**src/rtl/bram_stream_reader_pkg.sv**
```systemverilog
// lstm_mem_pkg: shared types and constants for the LSTM memory read path.
package lstm_mem_pkg;
    typedef enum logic [1:0] {IDLE, ISSUE, DRAIN} reader_state_t;
    localparam int MIN_READ_FIFO_DEPTH = 3;
    localparam int BRAM_READ_LATENCY = 1;
endpackage

```
**src/rtl/bram_stream_reader_if.sv**
```systemverilog
// bram_stream_reader_if: control, BRAM read port and output stream of the reader.
// m_last exists only when BRAM_STREAM_READER_LAST_EN is defined.
interface bram_stream_reader_if #(
    parameter int WIDTH = 32,
    parameter int DEPTH = 256
);
    localparam int ADDR_WIDTH = $clog2(DEPTH);
    logic                  start;
    logic [ADDR_WIDTH-1:0] base_addr;
    logic [ADDR_WIDTH:0]   length;
    logic                  busy;
    logic                  done;
    logic                  enb;
    logic [ADDR_WIDTH-1:0] addrb;
    logic [WIDTH-1:0]      dob;
    logic [WIDTH-1:0]      m_data;
    logic                  m_valid;
    logic                  m_ready;
`ifdef BRAM_STREAM_READER_LAST_EN
    logic                  m_last;
`endif
    modport master (
        input  start, base_addr, length, dob, m_ready,
`ifdef BRAM_STREAM_READER_LAST_EN
        output m_last,
`endif
        output busy, done, enb, addrb, m_data, m_valid
    );
    modport slave (
        output start, base_addr, length, dob, m_ready,
`ifdef BRAM_STREAM_READER_LAST_EN
        input  m_last,
`endif
        input  busy, done, enb, addrb, m_data, m_valid
    );
endinterface

```
**src/rtl/bram_read_fifo.sv**
```systemverilog
// bram_read_fifo: small register FIFO with a combinational head; push into a full FIFO
// must be prevented by the caller.
module bram_read_fifo #(
    parameter int DW    = 32,
    parameter int DEPTH = 3
) (
    input  logic                         clk,
    input  logic                         rst_n,
    input  logic                         push,
    input  logic [DW-1:0]                din,
    input  logic                         pop,
    output logic [DW-1:0]                dout,
    output logic [$clog2(DEPTH+1)-1:0]   count
);
    localparam int PW = $clog2(DEPTH);
    localparam int CW = $clog2(DEPTH + 1);
    logic [DW-1:0] mem [DEPTH];
    logic [PW-1:0] wr_ptr, rd_ptr;
    function automatic logic [PW-1:0] nxt(input logic [PW-1:0] p);
        return (p == PW'(DEPTH - 1)) ? '0 : p + 1'b1;
    endfunction
    always_ff @(posedge clk or negedge rst_n) begin
        if (!rst_n) begin
            wr_ptr <= '0;
            rd_ptr <= '0;
            count  <= '0;
            for (int i = 0; i < DEPTH; i++) mem[i] <= '0;
        end else begin
            if (push) begin
                mem[wr_ptr] <= din;
                wr_ptr      <= nxt(wr_ptr);
            end
            if (pop) rd_ptr <= nxt(rd_ptr);
            count <= count + CW'(push) - CW'(pop);
        end
    end
    assign dout = mem[rd_ptr];
endmodule

```
**src/rtl/bram_stream_reader.sv**
```systemverilog
// bram_stream_reader: burst reader for a 1-cycle BRAM read port, streaming words out over valid/ready.
// Define BRAM_STREAM_READER_LAST_EN to add m_last on the final word of each burst.
module bram_stream_reader
    import lstm_mem_pkg::*;
#(
    parameter int WIDTH      = 32,
    parameter int DEPTH      = 256,
    parameter int FIFO_DEPTH = 3
) (
    input logic                  clk,
    input logic                  rst_n,
    bram_stream_reader_if.master bus
);
    localparam int AW = $clog2(DEPTH);
    localparam int FD = (FIFO_DEPTH < MIN_READ_FIFO_DEPTH) ? MIN_READ_FIFO_DEPTH : FIFO_DEPTH;
    localparam int CW = $clog2(FD + 1);
`ifdef BRAM_STREAM_READER_LAST_EN
    localparam int DW = WIDTH + 1;
`else
    localparam int DW = WIDTH;
`endif
    reader_state_t state;
    logic [AW-1:0] addr;
    logic [AW:0]   remaining;
    logic          inflight;
    logic          zero_done;
    logic [CW-1:0] count;
    logic [CW:0]   credit_used;
    logic [DW-1:0] head;
    logic [DW-1:0] din;
    logic          pop;
    logic          last_xfer;
    // Words in the FIFO plus the one still coming out of the BRAM must never exceed its depth.
    assign credit_used  = {1'b0, count} + (CW + 1)'(inflight);
    assign bus.enb      = state == ISSUE && remaining != '0 && credit_used < (CW + 1)'(FD);
    assign bus.addrb    = addr;
    assign bus.m_valid  = count != '0;
    assign pop          = bus.m_valid && bus.m_ready;
    assign last_xfer    = state == DRAIN && !inflight && count == CW'(1) && pop;
    assign bus.done     = last_xfer || zero_done;
    assign bus.busy     = state != IDLE;
    assign bus.m_data   = head[WIDTH-1:0];
`ifdef BRAM_STREAM_READER_LAST_EN
    logic inflight_last;
    assign din        = {inflight_last, bus.dob};
    assign bus.m_last = head[WIDTH];
    always_ff @(posedge clk or negedge rst_n) begin
        if (!rst_n) inflight_last <= 1'b0;
        else inflight_last <= bus.enb && remaining == (AW + 1)'(1);
    end
`else
    assign din = bus.dob;
`endif
    bram_read_fifo #(.DW(DW), .DEPTH(FD)) u_fifo (
        .clk   (clk),
        .rst_n (rst_n),
        .push  (inflight),
        .din   (din),
        .pop   (pop),
        .dout  (head),
        .count (count)
    );
    always_ff @(posedge clk or negedge rst_n) begin
        if (!rst_n) begin
            state     <= IDLE;
            addr      <= '0;
            remaining <= '0;
            inflight  <= 1'b0;
            zero_done <= 1'b0;
        end else begin
            inflight  <= bus.enb;
            zero_done <= state == IDLE && bus.start && bus.length == '0;
            case (state)
                IDLE: if (bus.start && bus.length != '0) begin
                    state     <= ISSUE;
                    addr      <= bus.base_addr;
                    remaining <= bus.length;
                end
                ISSUE: if (bus.enb) begin
                    addr      <= (addr == AW'(DEPTH - 1)) ? '0 : addr + 1'b1;
                    remaining <= remaining - 1'b1;
                    if (remaining == (AW + 1)'(1)) state <= DRAIN;
                end
                DRAIN: if (last_xfer) state <= IDLE;
                default: state <= IDLE;
            endcase
        end
    end
endmodule

```
**src/flat_wrapper.sv**
```systemverilog
// flat-port wrapper written by rule: the top's interface ports become plain ports
module bram_stream_reader_flat import lstm_mem_pkg::*;
#(
    parameter int WIDTH      = 32,
    parameter int DEPTH      = 256,
    parameter int FIFO_DEPTH = 3
)
  (clk, rst_n, bus_start, bus_base_addr, bus_length, bus_dob, bus_m_ready, bus_busy, bus_done, bus_enb, bus_addrb, bus_m_data, bus_m_valid);
  bram_stream_reader_if #(.WIDTH(WIDTH), .DEPTH(DEPTH)) bus_i ();
  input logic clk;
  input logic rst_n;
  input wire logic [$bits(bus_i.start)-1:0] bus_start;
  input wire logic [$bits(bus_i.base_addr)-1:0] bus_base_addr;
  input wire logic [$bits(bus_i.length)-1:0] bus_length;
  input wire logic [$bits(bus_i.dob)-1:0] bus_dob;
  input wire logic [$bits(bus_i.m_ready)-1:0] bus_m_ready;
  output wire logic [$bits(bus_i.busy)-1:0] bus_busy;
  output wire logic [$bits(bus_i.done)-1:0] bus_done;
  output wire logic [$bits(bus_i.enb)-1:0] bus_enb;
  output wire logic [$bits(bus_i.addrb)-1:0] bus_addrb;
  output wire logic [$bits(bus_i.m_data)-1:0] bus_m_data;
  output wire logic [$bits(bus_i.m_valid)-1:0] bus_m_valid;
  assign bus_i.start = bus_start;
  assign bus_i.base_addr = bus_base_addr;
  assign bus_i.length = bus_length;
  assign bus_i.dob = bus_dob;
  assign bus_i.m_ready = bus_m_ready;
  assign bus_busy = bus_i.busy;
  assign bus_done = bus_i.done;
  assign bus_enb = bus_i.enb;
  assign bus_addrb = bus_i.addrb;
  assign bus_m_data = bus_i.m_data;
  assign bus_m_valid = bus_i.m_valid;
  bram_stream_reader #(.WIDTH(WIDTH), .DEPTH(DEPTH), .FIFO_DEPTH(FIFO_DEPTH)) u_core (.clk(clk), .rst_n(rst_n), .bus(bus_i));
endmodule
```
**config.mk**
```make
export PLATFORM = ihp-sg13g2
export DESIGN_NAME = bram_stream_reader_flat
export DESIGN_NICKNAME = d
export VERILOG_FILES = /design/src/rtl/bram_stream_reader_pkg.sv /design/src/rtl/bram_stream_reader_if.sv /design/src/rtl/bram_read_fifo.sv /design/src/rtl/bram_stream_reader.sv /design/src/flat_wrapper.sv
export SDC_FILE = /design/constraint.sdc
export NUM_CORES = 1
export LEC_CHECK = 0
export BUFFER_PORTS_ARGS = -buffer_cell sg13g2_buf_4
export CAP_MARGIN = 10
export CORE_ASPECT_RATIO = 1.1
export CORE_MARGIN = 25
export CORE_UTILIZATION = 61
export DETAILED_ROUTE_END_ITERATION = 8
export PLACE_DENSITY = 0.87
export SYNTH_ARGS = -nofsm -noshare
export SYNTH_HDL_FRONTEND = slang
export SYNTH_HIERARCHICAL = 1
export SYNTH_SLANG_ARGS = --single-unit
```
**constraint.sdc**
```tcl
create_clock -name clk -period 2.2 [get_ports clk]
set_clock_uncertainty 0.2 [all_clocks]
set_input_delay 0.11 -clock clk [delete_from_list [all_inputs] [get_ports clk]]
set_output_delay 0.11 -clock clk [all_outputs]
set_load 0.1 [all_outputs]
```
==> impl_metrics.py, run 1 <==
metrics = {
    "final_layout": {
        "final_nets": 829,
        "layout_common_cells": "buf_4, dfrbpq_1, mux2_1",
        "antenna-diode-count": 0,
        "post_route_cells_drive_above_1_share": 0.208,
        "final_design_area_no_fill_sq_mm": 0.0141,
        "final_common_cell": "buf_4",
        "fillCellCount": 560,
        "flow.area_growth_from_synthesis_pct": 28.2,
    },
    "floorplanning": {
        "number_of_tap_cells_added_at_floorplan": 0,
        "initial_core_util": 0.635,
        "design.portCount": 97,
        "design.core.area_sq_mm": 0.0173,
        "floorplan.die.height_um": 191,
        "num_rows": 36,
        "die-area_sq_mm": 0.0340,
        "die_outline_width_um": 178,
    },
    "sta": {
        "finalSetupTns_ns": 0,
        "period_minus_slack_ns": 2.09,
        "worstMarginPinSlew_ns": 0.436,
        "fmaxAchievable_mhz": 478,
        "post-route-period-util": 0.950,
        "relSlewSlack": 0.826,
        "grt_setup_unrepaired": "no",
        "fin_worst_hold_slack_ns": 0.0452,
        "final_max_slew_viol_count": 0,
        "final-hold-violation-count": 0,
        "pins_over_their_fanout_limit": 1,
        "report.final.setup_viol": 0,
    },
    "synth": {
        "largest_cells_by_area_after_synthesis": "dfrbpq_1, mux2_1, o21ai_1",
        "share_of_cell_area_taken_by_muxes_after_synthesis": 0.164,
        "synth_top_area_frac": 0.548,
        "ys_dominant_reg_cell": "dfrbpq_1",
        "synthSimpleGateAreaFrac": 0.136,
        "synth_xor_area_frac": 0.00396,
        "syn_avg_cell_area_sq_um": 20.3,
        "number_of_warnings_printed_during_yosys_synthesis": 5,
        "number_of_standard_cells_after_synthesis": 542,
        "sequential_area_share_after_synthesis": 0.548,
        "synth.largest_area_cell": "dfrbpq_1",
        "main_combinational_cell_family_by_area_after_synthesis": "multiplexers",
        "post_synth_instance_area_sq_mm": 0.0110,
        "synth_cell_types": 35,
        "synth_compound_area_frac": 0.0871,
        "synthesis.nets": 595,
        "postSynthRegisterBits": 123,
    },
    "setup_path": {
        "worst-r2r-setup-slack_ns": 0.48,
        "cp.arrival_ns": 1.78,
        "cp_data_required_time_ns": 1.89,
        "r2r_cells": 6,
        "cp_max_fo": 8,
        "worstReg2RegStart": "u_core/remaining[4]",
        "worstReg2RegEnd": "u_core/remaining[1]",
        "startpoint_type": "register",
        "worstSetupPathType": "reg -> out",
        "setup.worst_path.end_class": "primary output",
    },
    "drt": {
        "wirelength_um": 24300,
        "post_drt_via_cell_ratio": 6.56,
        "post_drt_wl_per_cell_um": 31.1,
        "drt-initial-drc-count": 405,
        "routed-via-count": 5110,
        "drt_pre_antenna_iters": 5,
        "detail_route.drc_violations": 0,
        "post_route_antenna_net_violation_count": 0,
    },
    "worst_hold_path": {
        "timing.hold.worst_endpoint": "u_core/bus.addrb[4]",
        "min-delay-path-class": "in -> reg",
        "timing.hold.worst.start": "bus_base_addr[4]",
        "worstHoldPathCells": 4,
    },
    "clock_network": {
        "clock-root-buffer": "buf_4",
        "cts_tree": "built",
        "tritoncts_buffer_count": 49,
        "depth_of_the_cts_h_tree": 5,
        "reg_clk_slew_reported_paths_ns": 0.03,
        "tritoncts_num_sinks": 123,
        "clock_path_buffers": 3,
        "cts.repair_timing.setup_buffer_count": 0,
        "clk_latency_ns": 0.42,
    },
    "grt": {
        "globalRouteOverflowTotal": 0,
        "grt_pass1_wl_um": 38000,
        "grt_antenna_before_repair": 0,
        "largest_net_degree_at_the_start_of_global_routing": 17,
        "grt_pass1_vias": 5268,
        "grt_use_total": 0.0987,
    },
    "power": {
        "pwr_density_cell_mw_per_mm2": 864,
        "largest_voltage_drop_on_the_vdd_net_v": 0.0108,
        "cellLeakagePower_nw": 344,
    },
    "status": {
        "status": "finished, violations left",
        "failed_checks": "max-fanout violations",
    },
    "placed_design": {
        "place.gp.congestion": 0.531,
        "buffer_ports.inserted": 96,
        "placedInstanceArea_sq_mm": 0.0123,
        "post-dp-hpwl_um": 16400,
    },
    "job": {
        "number_of_violations_of_the_max_capacitance_limit": 0,
    },
}
per-stage QoR:
stage                     setup slack [ns]  power [W]  cells   util
after global placement               0.662     0.0101    669  0.710
final                                0.109     0.0122    779  0.814
after CTS                            0.181     0.0121    779  0.814
after floorplan                      0.462    0.00916    542      -
after detailed placement             0.570     0.0103    669  0.710
after global routing              0.000361     0.0127    779  0.814
power by group:
group          total (W)  switching (W)  internal (W)
Combinational    0.00542        0.00344       0.00198
Clock            0.00174       0.000652       0.00108
Sequential       0.00502       0.000484       0.00454
Total             0.0122        0.00458       0.00760
worst max path at each step:
stage / start / to / cells past startpoint
5_1_grt: u_core/u_fifo/rd_ptr[0] / bus_m_data[11] / 6
6_report: u_core/u_fifo/rd_ptr[0] / bus_m_data[11] / 6
2_1_floorplan: u_core/state[0] / u_core/inflight / 4
3_5_place_dp: u_core/inflight / u_core/u_fifo/mem[82] / 6
3_3_place_gp: u_core/inflight / u_core/u_fifo/mem[78] / 6
4_1_cts: u_core/u_fifo/rd_ptr[1] / bus_m_data[3] / 6
cell type report:
cell class	count	area [sq um]	area share
sequential	123	6030	0.427
multi-input combinational	366	4290	0.305
timing repair buffer	218	2800	0.198
clock buffer	49	856	0.0607
inverter	18	98.0	0.00695
clock inverter	5	27.2	0.00193
kinds of logic after synthesis:
family                 count (synthesis)
flip-flops                           123
AND/OR/NAND/NOR                      164
AO/OA/AOI/OAI                        100
buffers and inverters                 53
multiplexers                          99
XOR/XNOR                               3
layer usage:
metal	global-route usage	wire length, um	part of all wire	vias up
Metal5	0	18	0.00074	-
Metal2	0.269	13200	0.54	2423
Metal1	-	-	-	2481
Metal3	0.136	9800	0.40	204
Metal4	0.00450	1230	0.051	2
sequential cells by signal, indices dropped and copies added (netlist names):
name / flops
u_core/remaining: 9
u_core/inflight: 1
u_core/zero_done: 1
u_core/state: 2
u_core/u_fifo/count: 2
u_core/bus.addrb: 8
u_core/u_fifo/mem: 96
u_core/u_fifo/rd_ptr: 2
u_core/u_fifo/wr_ptr: 2
Yosys cell counts (3+ instances only):
cell type,number
nor2_1,17
nor3_1,8
a221oi_1,7
buf_16,4
or4_1,3
buf_1,9
mux2_2,3
nor2b_1,36
nor2b_2,3
or2_1,3
a21o_1,3
buf_8,7
nand2_1,48
inv_1,18
nand3_1,11
a21oi_1,36
dfrbpq_1,123
nand2b_1,9
nand4_1,11
buf_4,5
mux2_1,96
o21ai_1,53
buf_2,10
nand3b_1,4
critical path: stages (launching register included):
cell and delay (ns):
dfrbpq_1 0.25, buf_1 0.20, buf_2 0.17, buf_1 0.18
a21oi_1 0.15, o21ai_1 0.18, buf_4 0.22
repair_timing:
action | in CTS | in global routing
hold buffers | 56 | 0
endpoints found under the setup margin | 0 | 1
resized for setup | 0 | 1
endpoints found under the hold margin | 148 | 0
Note: power is estimated with default switching activity, not from simulation.
==> inputs of run 2 (changes only) <==
Settings changed: CORE_MARGIN 25 to 24.
==> run 2 against run 1 <==
- the run still ends with max-fanout violations unresolved
- flip-flop and latch count unchanged
- non-clock buffer count shrank 3
- worst setup slack improved by 0.037 ns
- first-iteration DRC count shrank 21%
- critical path depth stayed put
- highest routed layer unchanged
==> impl_metrics.py, run 2 (synthesis results as in run 1) <==
metrics = {
    "clock_network": {
        "cts_tree": "built",
        "depth_of_the_cts_h_tree": 5,
        "clock-root-buffer": "buf_4",
        "tritoncts_num_sinks": 123,
        "tritoncts_buffer_count": 49,
        "clock_path_buffers": 3,
        "clk_latency_ns": 0.43,
        "reg_clk_slew_reported_paths_ns": 0.04,
    },
    "final_layout": {
        "antenna-diode-count": 0,
        "flip_flop_count_of_the_largest_register_after_layout": 96,
        "layout_common_cells": "buf_4, dfrbpq_1, mux2_1",
        "flow.area_growth_from_synthesis_pct": 28.0,
        "final_common_cell": "buf_4",
        "registers.top_by_ff_count": "u_core/u_fifo/mem",
        "register_area_sq_mm": 0.00603,
        "multi_input_comb_area_sq_mm": 0.00429,
        "post_route_cells_drive_above_1_share": 0.210,
        "fillCellCount": 562,
        "final_nets": 826,
    },
    "drt": {
        "wirelength_um": 23900,
        "top_layer_used": "Metal5",
        "post_drt_via_cell_ratio": 6.60,
        "routed_length_on_metal4_um": 908,
        "route.metal3.wl_um": 9810,
        "detail_route.drc_violations": 0,
        "drt_pre_antenna_iters": 4,
        "post_route_antenna_net_violation_count": 0,
        "post_drt_wl_per_cell_um": 30.8,
        "routed-via-count": 5118,
        "wirelength_metal2_um": 13200,
        "drt-initial-drc-count": 319,
    },
    "sta": {
        "final-hold-violation-count": 0,
        "fin_worst_hold_slack_ns": 0.0456,
        "finalSetupTns_ns": 0,
        "pins_over_their_fanout_limit": 1,
        "final_max_slew_viol_count": 0,
        "relSlewSlack": 0.830,
        "period_minus_slack_ns": 2.05,
        "post-route-period-util": 0.933,
        "grt_setup_unrepaired": "no",
        "worstMarginPinSlew_ns": 0.426,
        "report.final.setup_viol": 0,
        "fmaxAchievable_mhz": 487,
    },
    "floorplanning": {
        "initial_core_util": 0.633,
        "die_outline_width_um": 176,
        "num_rows": 36,
        "design.core.area_sq_mm": 0.0174,
        "floorplan.die.height_um": 189,
        "number_of_tap_cells_added_at_floorplan": 0,
        "die-area_sq_mm": 0.0332,
        "design.portCount": 97,
    },
    "setup_path": {
        "worstSetupPathType": "reg -> out",
        "cp_max_fo": 8,
        "worstReg2RegStart": "u_core/u_fifo/count[0]",
        "r2r_cells": 6,
        "cp.arrival_ns": 1.74,
        "cp_data_required_time_ns": 1.89,
        "worstReg2RegEnd": "u_core/bus.addrb[2]",
        "worst-r2r-setup-slack_ns": 0.43,
        "setup.worst_path.end_class": "primary output",
        "startpoint_type": "register",
    },
    "grt": {
        "grt_use_total": 0.0989,
        "globalRouteOverflowTotal": 0,
        "grt_pass1_vias": 5351,
        "largest_net_degree_at_the_start_of_global_routing": 17,
        "grt_pass1_wl_um": 37900,
        "grt_antenna_before_repair": 0,
    },
    "power": {
        "largest_voltage_drop_on_the_vdd_net_v": 0.00898,
        "pwr_density_cell_mw_per_mm2": 868,
        "cellLeakagePower_nw": 353,
    },
    "worst_hold_path": {
        "min-delay-path-class": "in -> reg",
        "timing.hold.worst.start": "bus_length[7]",
        "worstHoldPathCells": 4,
        "timing.hold.worst_endpoint": "u_core/remaining[7]",
    },
    "status": {
        "status": "finished, violations left",
        "failed_checks": "max-fanout violations",
    },
    "placed_design": {
        "place.gp.congestion": 0.541,
        "buffer_ports.inserted": 96,
        "post-dp-hpwl_um": 15900,
    },
    "job": {
        "number_of_violations_of_the_max_capacitance_limit": 0,
    },
}
[run 2: worst max-delay path by stage]
stage	startpoint	end	cells past startpoint
finish	u_core/u_fifo/rd_ptr[1]	bus_m_data[3]	6
global route	u_core/u_fifo/rd_ptr[1]	bus_m_data[9]	6
CTS	u_core/u_fifo/rd_ptr[1]	bus_m_data[15]	6
detailed placement	u_core/u_fifo/count[0]	u_core/bus.addrb[2]	6
global placement	u_core/u_fifo/count[0]	u_core/bus.addrb[2]	6
floorplan	u_core/state[0]	u_core/inflight	4
[run 2: per-layer routing]
metal	track usage	up-vias
Metal1	-	2471
Metal4	0.00120	2
Metal2	0.268	2470
Metal5	0	-
Metal3	0.141	175
[run 2: repair_timing]
action | CTS | global route
endpoints found under the setup margin | 0 | 8
setup buffers | 0 | 0
hold buffers | 55 | 0
hold endpoints to repair | 149 | 0
resized for setup | 0 | 2
[run 2: critical path, stage by stage (launching register included)]
cell and delay (ns):
dfrbpq_1 0.28, nor2b_2 0.25, buf_1 0.22, buf_1 0.20
nand2_1 0.08, o21ai_1 0.06, buf_4 0.21
[run 2: power breakdown]
part           switching, W  internal (W)
clock network      0.000683       0.00109
registers          0.000477       0.00453
logic               0.00344       0.00198
[run 2: cell type report]
cell class / count / share of cell area
multi-input combinational: 366 / 0.305
inverter: 18 / 0.00696
clock buffer: 49 / 0.0609
clock inverter: 5 / 0.00193
sequential: 123 / 0.428
timing repair buffer: 215 / 0.197
[run 2: through the flow]
step / power (W) / instance area (sq um) / cells / worst slack (ns) / util
floorplan: 0.00916 / 11000 / 542 / 0.462 / -
global placement: 0.0101 / 12300 / 667 / 0.567 / 0.707
detailed placement: 0.0103 / 12300 / 667 / 0.512 / 0.707
CTS: 0.0121 / 14100 / 776 / 0.0857 / 0.810
global route: 0.0127 / 14100 / 776 / 0.00650 / 0.810
finish: 0.0122 / 14100 / 776 / 0.146 / 0.810
==> inputs of run 3 (changes only) <==
Settings changed: ABC_AREA set to 1, GPL_ROUTABILITY_DRIVEN set to 0.
==> run 3 against run 2 <==
- the flow still finishes with violations (max-fanout violations)
- worst setup slack gained 0.082 ns
- power shrank 3.6%
- first-iteration DRC count grew 49%
- via count grew 15%
==> impl_metrics.py, run 3 <==
metrics = {
    "drt": {
        "post_drt_wl_per_cell_um": 25.4,
        "routed-via-count": 5903,
        "detail_route.drc_violations": 0,
        "drt_pre_antenna_iters": 5,
        "drt-initial-drc-count": 474,
        "post_drt_via_cell_ratio": 6.16,
        "post_route_antenna_net_violation_count": 0,
        "wirelength_metal2_um": 13200,
        "route.metal3.wl_um": 9490,
        "wirelength_um": 24300,
        "routed_length_on_metal4_um": 1590,
    },
    "clock_network": {
        "cts_tree": "built",
        "tritoncts_num_sinks": 123,
        "clock-root-buffer": "buf_4",
        "clock_path_buffers": 3,
        "reg_clk_slew_reported_paths_ns": 0.04,
        "tritoncts_buffer_count": 49,
        "depth_of_the_cts_h_tree": 5,
        "clk_latency_ns": 0.43,
    },
    "synth": {
        "largest_cells_by_area_after_synthesis": "dfrbpq_1, nand2_1, o21ai_1",
        "number_of_standard_cells_after_synthesis": 717,
        "syn_avg_cell_area_sq_um": 15.3,
        "synthesis.nets": 770,
        "ys_dominant_reg_cell": "dfrbpq_1",
        "post_synth_instance_area_sq_mm": 0.0110,
        "synth.largest_area_cell": "dfrbpq_1",
        "synth_commonest_cells": "nand2_1, dfrbpq_1, o21ai_1",
        "yosys.cell_count.top_type": "nand2_1",
        "postSynthRegisterBits": 123,
        "number_of_warnings_printed_during_yosys_synthesis": 5,
        "sequential_area_share_after_synthesis": 0.550,
        "synth_cell_types": 27,
        "synth_top_area_frac": 0.550,
    },
    "power": {
        "swShare": 0.399,
        "internal_power_w": 0.00708,
        "share_clk_of_total_power": 0.149,
        "largest_voltage_drop_on_the_vdd_net_v": 0.0126,
        "pwr_density_cell_mw_per_mm2": 833,
        "cellLeakagePower_nw": 339,
        "final_power_w": 0.0118,
        "comb_power_share": 0.424,
        "power_frac_seq": 0.426,
        "switchingPower_w": 0.00469,
    },
    "setup_path": {
        "r2r_cells": 10,
        "startpoint_type": "register",
        "cp_data_required_time_ns": 1.89,
        "setup.worst_path.end_class": "primary output",
        "worstSetupPathType": "reg -> out",
        "cp_max_fo": 8,
        "cp.arrival_ns": 1.66,
    },
    "floorplanning": {
        "initial_core_util": 0.631,
        "num_rows": 36,
        "die_outline_width_um": 176,
        "number_of_tap_cells_added_at_floorplan": 0,
        "floorplan.die.height_um": 189,
        "design.portCount": 97,
        "die-area_sq_mm": 0.0332,
        "design.core.area_sq_mm": 0.0174,
    },
    "final_layout": {
        "final_core_util": 0.813,
        "multi_input_comb_area_sq_mm": 0.00407,
        "registers.top_by_ff_count": "u_core/u_fifo/mem",
        "final_common_cell": "nand2_1",
        "antenna-diode-count": 0,
        "flow.area_growth_from_synthesis_pct": 28.9,
        "fillCellCount": 585,
        "flip_flop_count_of_the_largest_register_after_layout": 96,
        "register_area_sq_mm": 0.00603,
        "final_nets": 1008,
        "layout_common_cells": "nand2_1, buf_4, dfrbpq_1",
        "post_route_cells_drive_above_1_share": 0.171,
    },
    "grt": {
        "grt_antenna_before_repair": 0,
        "grt_pass1_vias": 5780,
        "grt_use_total": 0.101,
        "grt_pass1_wl_um": 38900,
        "globalRouteOverflowTotal": 0,
        "largest_net_degree_at_the_start_of_global_routing": 17,
    },
    "status": {
        "status": "finished, violations left",
        "failed_checks": "max-fanout violations",
    },
    "sta": {
        "post-route-period-util": 0.896,
        "period_minus_slack_ns": 1.97,
        "report.final.setup_viol": 0,
        "finalSetupTns_ns": 0,
        "fin_worst_hold_slack_ns": 0.0766,
        "worstMarginPinSlew_ns": 0.314,
        "pins_over_their_fanout_limit": 1,
        "grt_setup_unrepaired": "no",
        "final_max_slew_viol_count": 0,
        "timing.final.ws_setup_ns": 0.228,
        "fmaxAchievable_mhz": 507,
        "final-hold-violation-count": 0,
        "relSlewSlack": 0.875,
    },
    "placed_design": {
        "dpl_worst_slack_ns": 0.615,
        "post-dp-hpwl_um": 16700,
        "buffer_ports.inserted": 96,
    },
    "job": {
        "number_of_violations_of_the_max_capacitance_limit": 0,
    },
    "worst_hold_path": {
        "min-delay-path-class": "in -> reg",
        "worstHoldPathCells": 4,
    },
}
[run 3: cell count changes after synthesis, sizes merged, moves of 8 or more]
cell,before,now
a21oi,36,7
inv,18,64
mux2,99,0
nand2,49,277
nand3,11,43
nand4,11,3
nor2b,39,3
o21ai,53,112
[run 3: worst paths after layout]
kind / start / endpoint / slack, ns
max in group asynchronous: rst_n / u_core/u_fifo/mem[41] / 1.02
min: bus_dob[6] / u_core/u_fifo/mem[6] / 0.08
min reg2reg: u_core/u_fifo/mem[49] / u_core/u_fifo/mem[49] / 0.09
min in group asynchronous: rst_n / u_core/u_fifo/mem[90] / 0.20
max: u_core/u_fifo/rd_ptr[0] / bus_m_data[22] / 0.23
max reg2reg: u_core/remaining[0] / u_core/bus.addrb[6] / 0.56
[run 3: kinds of logic (layout without fill, tap and decap cells)]
family / after synthesis / in the layout / synth area share
and+or+nand+nor: 362 / 362 / 0.256
xor gates and xnor gates: 8 / 8 / 0.0106
AOI/OAI and AO/OA: 124 / 124 / 0.104
buffers and inverters: 100 / 341 / 0.0790
DFF: 123 / 123 / 0.550
[run 3: final cells by class]
| class | instances | area share |
|---|---|---|
| timing repair buffer | 223 | 0.198 |
| clock buffer | 49 | 0.0606 |
| inverter | 64 | 0.0249 |
| multi-input combinational | 494 | 0.288 |
| sequential | 123 | 0.426 |
| clock inverter | 5 | 0.00193 |
[run 3: critical path, stage by stage, from the launching register on]
cell and delay, ns:
dfrbpq_1 0.21, inv_1 0.07, nor2_2 0.15, buf_1 0.19, buf_1 0.22, nand2_1 0.12, nand3_1 0.08, buf_4 0.18
[run 3: timing repair]
item                                    4_1_cts  5_1_grt
setup buffers                                 0        0
gates resized for setup                       0        0
hold endpoints to repair                    151        0
endpoints found under the setup margin        0        0
hold buffers                                 53        0
[run 3: power by group through the flow]
stage	clock (W)	combinational (W)	sequential (W)
final	0.00176	0.00500	0.00502
after global routing	0.00188	0.00535	0.00509
after CTS	0.00174	0.00496	0.00500
after detailed placement	0	0.00486	0.00501
after global placement	0	0.00473	0.00496
after floorplan	0	0.00344	0.00512
[run 3: metal layers]
layer,track usage,part of all wire,up-vias
Metal5,0,0.0023,-
Metal4,0.00241,0.065,6
Metal3,0.140,0.39,272
Metal2,0.278,0.54,2761
Metal1,-,-,2864
[run 3: stage by stage]
step	instances	instance area, sq um
floorplan	717	11000
global placement	851	12400
detailed placement	851	12400
CTS	958	14100
global route	958	14100
finish	958	14100
